<file path="config.mk">
export PLATFORM = ihp-sg13g2
export DESIGN_NAME = pqp_multiciclo
export DESIGN_NICKNAME = d
export VERILOG_FILES = /design/src/rtl/pqp_multiciclo.sv
export SDC_FILE = /design/constraint.sdc
export NUM_CORES = 2
export LEC_CHECK = 0
export BUFFER_PORTS_ARGS = -buffer_cell sg13g2_buf_4
export CAP_MARGIN = 10
export CORE_ASPECT_RATIO = 1.1
export CORE_MARGIN = 17
export CORE_UTILIZATION = 60
export CTS_CLUSTER_DIAMETER = 80
export DETAILED_ROUTE_END_ITERATION = 8
export PLACE_DENSITY = 0.79
export SETUP_SLACK_MARGIN = 0.1
export SYNTH_ARGS = -nofsm -noshare
export SYNTH_HDL_FRONTEND = slang
export SYNTH_SLANG_ARGS = --single-unit
</file>
<file path="constraint.sdc">
create_clock -name i_Clk -period 2.83 [get_ports i_Clk]
set_input_delay 0.283 -clock i_Clk [delete_from_list [all_inputs] [get_ports i_Clk]]
set_output_delay 0.283 -clock i_Clk [all_outputs]
set_load 0.1 [all_outputs]
</file>
<file path="src/rtl/pqp_multiciclo.sv">
// pqp_multiciclo: multi-cycle PQP core with one shared memory port.
// FETCH -> DECODE -> EXEC -> (MEM) -> (WB) -> FETCH, plus absorbing HALT.
// Every memory access is a held request that completes on i_MemReady.
module pqp_multiciclo #(
    parameter int              DATA_W   = 32,
    parameter int              ADDR_W   = 32,
    parameter int              NUM_REGS = 16,
    parameter logic [ADDR_W-1:0] RESET_PC = '0
) (
    input  logic              i_Clk,
    input  logic              i_Rst,
    output logic              o_MemReq,
    output logic              o_MemWe,
    output logic [ADDR_W-1:0] o_MemAddr,
    output logic [DATA_W-1:0] o_MemWData,
    input  logic [DATA_W-1:0] i_MemRData,
    input  logic              i_MemReady,
    output logic [ADDR_W-1:0] o_Pc,
    output logic              o_Halted,
    output logic              o_Illegal
);

    localparam logic [7:0] OP_NOP  = 8'h00;
    localparam logic [7:0] OP_ADD  = 8'h01;
    localparam logic [7:0] OP_SUB  = 8'h02;
    localparam logic [7:0] OP_AND  = 8'h03;
    localparam logic [7:0] OP_OR   = 8'h04;
    localparam logic [7:0] OP_ADDI = 8'h05;
    localparam logic [7:0] OP_LW   = 8'h06;
    localparam logic [7:0] OP_SW   = 8'h07;
    localparam logic [7:0] OP_BEQ  = 8'h08;
    localparam logic [7:0] OP_JMP  = 8'h09;
    localparam logic [7:0] OP_HALT = 8'hFF;

    typedef enum logic [2:0] {
        S_FETCH, S_DECODE, S_EXEC, S_MEM, S_WB, S_HALT
    } state_t;

    state_t            state;
    logic [ADDR_W-1:0] pc_q;
    logic [31:0]       ir_q;
    logic [DATA_W-1:0] a_q, b_q, res_q, mdr_q;
    logic [DATA_W-1:0] rf [NUM_REGS];
    logic              req_q, we_q, halted_q, illegal_q;
    logic [ADDR_W-1:0] addr_q;
    logic [DATA_W-1:0] wdata_q;

    logic [7:0]        opcode;
    logic [3:0]        ra, rb;
    logic [DATA_W-1:0] imm_d;
    logic [ADDR_W-1:0] imm_a;
    logic [ADDR_W-1:0] pc_inc, br_tgt;
    logic [DATA_W-1:0] ra_val, rb_val, alu_res, wb_val;

    assign opcode = ir_q[31:24];
    assign ra     = ir_q[23:20];
    assign rb     = ir_q[19:16];
    assign imm_d  = {{(DATA_W-16){ir_q[15]}}, ir_q[15:0]};
    assign imm_a  = {{(ADDR_W-16){ir_q[15]}}, ir_q[15:0]};
    assign pc_inc = pc_q + ADDR_W'(4);
    // pc_q already holds PC+4 once the fetch has been accepted
    assign br_tgt = pc_q + (imm_a << 2);
    assign wb_val = (opcode == OP_LW) ? mdr_q : res_q;

    // Request is a pure state register, but is squashed while reset is high
    // so nothing can complete on the reset edge.
    assign o_MemReq   = req_q & ~i_Rst;
    assign o_MemWe    = we_q;
    assign o_MemAddr  = addr_q;
    assign o_MemWData = wdata_q;
    assign o_Pc       = pc_q;
    assign o_Halted   = halted_q;
    assign o_Illegal  = illegal_q;

    // Register file read: r0 and out-of-range indices read as zero
    always_comb begin
        ra_val = '0;
        rb_val = '0;
        if (ra != 4'd0 && 32'(ra) < NUM_REGS) ra_val = rf[ra];
        if (rb != 4'd0 && 32'(rb) < NUM_REGS) rb_val = rf[rb];
    end

    // ALU result, also used as the LW/SW effective address
    always_comb begin
        alu_res = a_q;
        case (opcode)
            OP_ADD:       alu_res = a_q + b_q;
            OP_SUB:       alu_res = a_q - b_q;
            OP_AND:       alu_res = a_q & b_q;
            OP_OR:        alu_res = a_q | b_q;
            OP_ADDI:      alu_res = a_q + imm_d;
            OP_LW, OP_SW: alu_res = b_q + imm_d;
            default:      ;
        endcase
    end

    // Control FSM, datapath registers and registered memory-port outputs
    always_ff @(posedge i_Clk) begin
        if (i_Rst) begin
            state     <= S_FETCH;
            pc_q      <= RESET_PC;
            ir_q      <= '0;
            a_q       <= '0;
            b_q       <= '0;
            res_q     <= '0;
            mdr_q     <= '0;
            for (int i = 0; i < NUM_REGS; i++) rf[i] <= '0;
            req_q     <= 1'b1;
            we_q      <= 1'b0;
            addr_q    <= RESET_PC;
            wdata_q   <= '0;
            halted_q  <= 1'b0;
            illegal_q <= 1'b0;
        end else begin
            case (state)
                S_FETCH: begin
                    if (i_MemReady) begin
                        ir_q  <= i_MemRData[31:0];
                        pc_q  <= pc_inc;
                        req_q <= 1'b0;
                        state <= S_DECODE;
                    end
                end
                S_DECODE: begin
                    a_q <= ra_val;
                    b_q <= rb_val;
                    case (opcode)
                        OP_HALT: begin
                            halted_q <= 1'b1;
                            state    <= S_HALT;
                        end
                        OP_NOP, OP_ADD, OP_SUB, OP_AND, OP_OR, OP_ADDI,
                        OP_LW, OP_SW, OP_BEQ, OP_JMP:
                            state <= S_EXEC;
                        default: begin
                            halted_q  <= 1'b1;
                            illegal_q <= 1'b1;
                            state     <= S_HALT;
                        end
                    endcase
                end
                S_EXEC: begin
                    res_q <= alu_res;
                    case (opcode)
                        OP_ADD, OP_SUB, OP_AND, OP_OR, OP_ADDI:
                            state <= S_WB;
                        OP_LW, OP_SW: begin
                            req_q   <= 1'b1;
                            we_q    <= (opcode == OP_SW);
                            addr_q  <= alu_res[ADDR_W-1:0];
                            wdata_q <= a_q;
                            state   <= S_MEM;
                        end
                        OP_JMP: begin
                            pc_q   <= br_tgt;
                            req_q  <= 1'b1;
                            addr_q <= br_tgt;
                            state  <= S_FETCH;
                        end
                        OP_BEQ: begin
                            if (a_q == b_q) begin
                                pc_q   <= br_tgt;
                                addr_q <= br_tgt;
                            end else begin
                                addr_q <= pc_q;
                            end
                            req_q <= 1'b1;
                            state <= S_FETCH;
                        end
                        default: begin
                            req_q  <= 1'b1;
                            addr_q <= pc_q;
                            state  <= S_FETCH;
                        end
                    endcase
                end
                S_MEM: begin
                    if (i_MemReady) begin
                        if (we_q) begin
                            we_q   <= 1'b0;
                            addr_q <= pc_q;
                            state  <= S_FETCH;
                        end else begin
                            req_q <= 1'b0;
                            mdr_q <= i_MemRData;
                            state <= S_WB;
                        end
                    end
                end
                S_WB: begin
                    if (ra != 4'd0 && 32'(ra) < NUM_REGS) rf[ra] <= wb_val;
                    req_q  <= 1'b1;
                    addr_q <= pc_q;
                    state  <= S_FETCH;
                end
                default: ; // S_HALT: frozen until reset
            endcase
        end
    end

endmodule

</file>
==> key figures <==
Die
  – Chip width: 399 um
  – Initial Util: 60.9%
  – Die Span Y: 436 um
  – Core ar.: 145000 sq um
  – I/O pins: 135
  – Well Taps: 0
  – Die area: 174000 sq um
  – Std cell rows: 105

Clock tree
  – CTS Buf Count: 115
  – Max Buffers Root-to-Sink: 3
  – Reg clk slew, reported paths: 20 ps
  – Root buf cell: buf_16
  – Worst-Skew Late Latency: 370 ps
  – CTS tree: done
  – Hold buffers post-CTS: 0
  – Sink Count: 749
  – # H-tree levels: 4

Flow run
  – Max_cap viols: 0

Routing
  – Total Wirelength: 227000 um
  – Vias post-DR: 47500
  – Initial DRC count: 5162
  – Post-route ant nets: 0
  – Drt first pass iters: 5
  – Post-DR wirelength/cell: 34.1 um
  – Number of remaining DRC errors: 0
  – Via/cell ratio: 7.12

Synthesis
  – Synth warn: 1
  – Synth area leaders: dfrbpq_1 42%, mux4_1 11%, o21ai_1 7.7%
  – Area leader, netlist: dfrbpq_1
  – Yosys top cell area share: 41.6%
  – Synthesized cell area: 88100 sq um
  – Yosys reg bits: 749
  – Dominant synthesized flop cell: dfrbpq_1
  – Sequential share of the synthesized area: 41.6%
  – Synthesized area per cell: 15.9 sq um
  – Post-Syn Instances: 5535
  – Synth cell types: 41

Setup path
  – Worst Setup End Kind: flip-flop
  – Crit Path Class: reg2reg
  – CP max-delay cell: or4_1
  – Crit. Startpoint: ir_q[30]
  – R2R cell count: 17
  – CP Launch Type: flip-flop
  – R2r setup slk: 110 ps
  – Crit path depth: 17
  – Critical path destination: res_q[30]
  – Crit path required time: 3060 ps
  – CP dominant cell by count: o21ai_1
  – Slowest stage delay, CP: 210 ps
  – CP arrival: 2950 ps
  – Crit path buf inv count: 5
  – RR Startpoint: ir_q[30]
  – Critical-path cell list: or4_1 -> buf_4 -> or2_1 -> buf_1 -> buf_4 -> mux2_1 -> o21ai_1 -> buf_1 -> nand3_1 -> o21ai_1 -> a21oi_2 -> o21ai_1 -> buf_2 -> mux2_1 -> xor2_1 -> a221oi_1 -> a221oi_1
  – Capturing point of the worst reg2reg path: res_q[30]
  – Worst-path maximum fanout: 7
  – Largest delay share family, worst path: compound AO/OA/AOI/OAI gates

Timing
  – Slew Viols, Final: 0
  – Period utilization: 96.1%
  – Max-fanout violation count: 1
  – Actual slew at the worst max-slew pin: 651 ps
  – Relative slew slack: 74.1%
  – Maximum clock rate: 0.368 GHz
  – Setup Skew: 17.1 ps
  – Post-Route Setup TNS: 0 ps
  – Hold Vio Cnt, Final: 0
  – RSZ-0062 raised after global routing: yes
  – Period minus WS final: 2720 ps
  – Final Setup Violations: 0
  – Final WS setup: 112 ps

Pwr
  – Power Total: 27.6 mW
  – Max VDD drop: 17.7 mV
  – Cell Pwr Density: 270 nW/um^2
  – Leakage: 3300 nW

Finish
  – Multi-input combinational cell area: 44300 sq um
  – Core Util, Final: 70.6%
  – ANT cells: 0
  – Layout cell share with drive strength beyond 1: 6.45%
  – FF/Latch Area: 36700 sq um
  – Most frequent cells in the layout: 778 x buf_1, 752 x o21ai_1, 749 x tiehi
  – Final #Nets: 6690
  – Commonest non-fill, non-tap cell in the layout: buf_1
  – Fillers: 6453
  – Final Instance Area: 102000 sq um
  – P&R area growth vs syn: 16.0%

Placement
  – PortBufs: 132
  – Placer Congestion: 0.563
  – DP Area: 95500 sq um
  – Worst slack, placed: -203 ps
  – Final HPWL DP: 179000 um

Global route
  – Overflow after GRT: 0
  – Initial antenna violation count: 1
  – First-pass GRT wire length: 336000 um
  – Global-route usage over all layers: 16.4%
  – Pin count of the biggest net entering global routing: 17
  – Vias in the first global route: 44300

Outcome
  – Failing checks: fanout limit
  – Outcome: finished with violations

Worst hold path
  – Hold crit path type: in2reg
==> stage by stage <==
step	hold slack [ps]	instances
finish	100	6678
global route	28.2	6678
CTS	26.3	6631
detailed placement	293	6478
global placement	285	6478
floorplan	276	6284
==> power by group <==
group	switching [mW]	internal [mW]
clock network	3.40	6.84
registers	0.122	14.5
logic	1.59	1.15
==> flip-flops by register name, summed over array words and instances, names as in the netlist, 32 cells and up, named ones only <==
name        count
o_MemAddr      32
mdr_q          32
o_MemWData     32
res_q          32
b_q            32
rf            480
ir_q           32
a_q            32
==> worst register-to-register path, stage delays in order, from the launching register on <==
cell	delay (ps)
dfrbpq_2	190
or4_1	220
buf_4	110
or2_1	120
buf_1	90
buf_4	100
mux2_1	150
o21ai_1	190
buf_1	120
nand3_1	120
o21ai_1	190
a21oi_2	160
o21ai_1	140
buf_2	120
mux2_1	160
xor2_1	100
a221oi_1	200
a221oi_1	110
==> logic make-up (layout without fill, tap and decap cells) <==
family                 count (synthesis)  after routing  share of synthesized area [%]
AO/OA/AOI/OAI                       1489           1489                           16.6
XOR/XNOR                             130            130                           2.14
buffers and inverters                945           1339                           8.26
flip-flops                           749            749                           41.6
multiplexers                         353            353                           12.8
other                                  2            751                         0.0165
AND/OR/NAND/NOR                     1867           1867                           18.5
==> timing repair <==
| item | 4_1_cts | 5_1_grt |
|---|---|---|
| cloned | 0 | 0 |
| gates resized for setup | 2 | 38 |
| endpoints found under the setup margin | 22 | 279 |
| pin swaps | 11 | 47 |
| setup buffers | 13 | 47 |
==> synthesized netlist by cell type (all sizes together), types with 46 or more instances <==
cell,instances
nand3,589
o21ai,752
inv,167
a21o,69
a221oi,91
and2,59
dfrbpq,749
mux2,108
or2,46
nor3,100
nor2b,84
mux4,245
buf,778
a22oi,212
a21oi,365
xnor2,92
nand2,403
nand2b,65
nor2,337
==> per-layer routing <==
metal / vias to the layer above / track usage, % / wire (um)
Metal1: 22100 / - / -
Metal4: 83 / 1.88 / 24500
Metal3: 3117 / 24.6 / 94900
Metal5: - / 0.0351 / 732
Metal2: 22200 / 40.9 / 107000
==> area by class of cell <==
type / instances / area share (%)
Multi-Input combinational cell: 3839 / 43.3
Sequential cell: 749 / 35.9
Timing Repair Buffer: 1032 / 8.64
Clock buffer: 135 / 5.93
Tie cell: 751 / 5.33
Inverter: 167 / 0.889
Clock inverter: 5 / 0.0319
==> worst min-delay path by stage <==
stage	startpoint	end	slack, ps	depth (start not counted)
4_1_cts	i_MemRData[0]	ir_q[0]	30	3
6_report	i_MemRData[0]	ir_q[0]	100	3
5_1_grt	i_MemRData[2]	ir_q[2]	30	3
3_5_place_dp	rf[10][11]	rf[10][11]	290	2
3_3_place_gp	o_Illegal	o_Illegal	280	2
2_1_floorplan	rf[12][0]	rf[12][0]	280	2
Note: power is estimated with default switching activity, not from simulation.
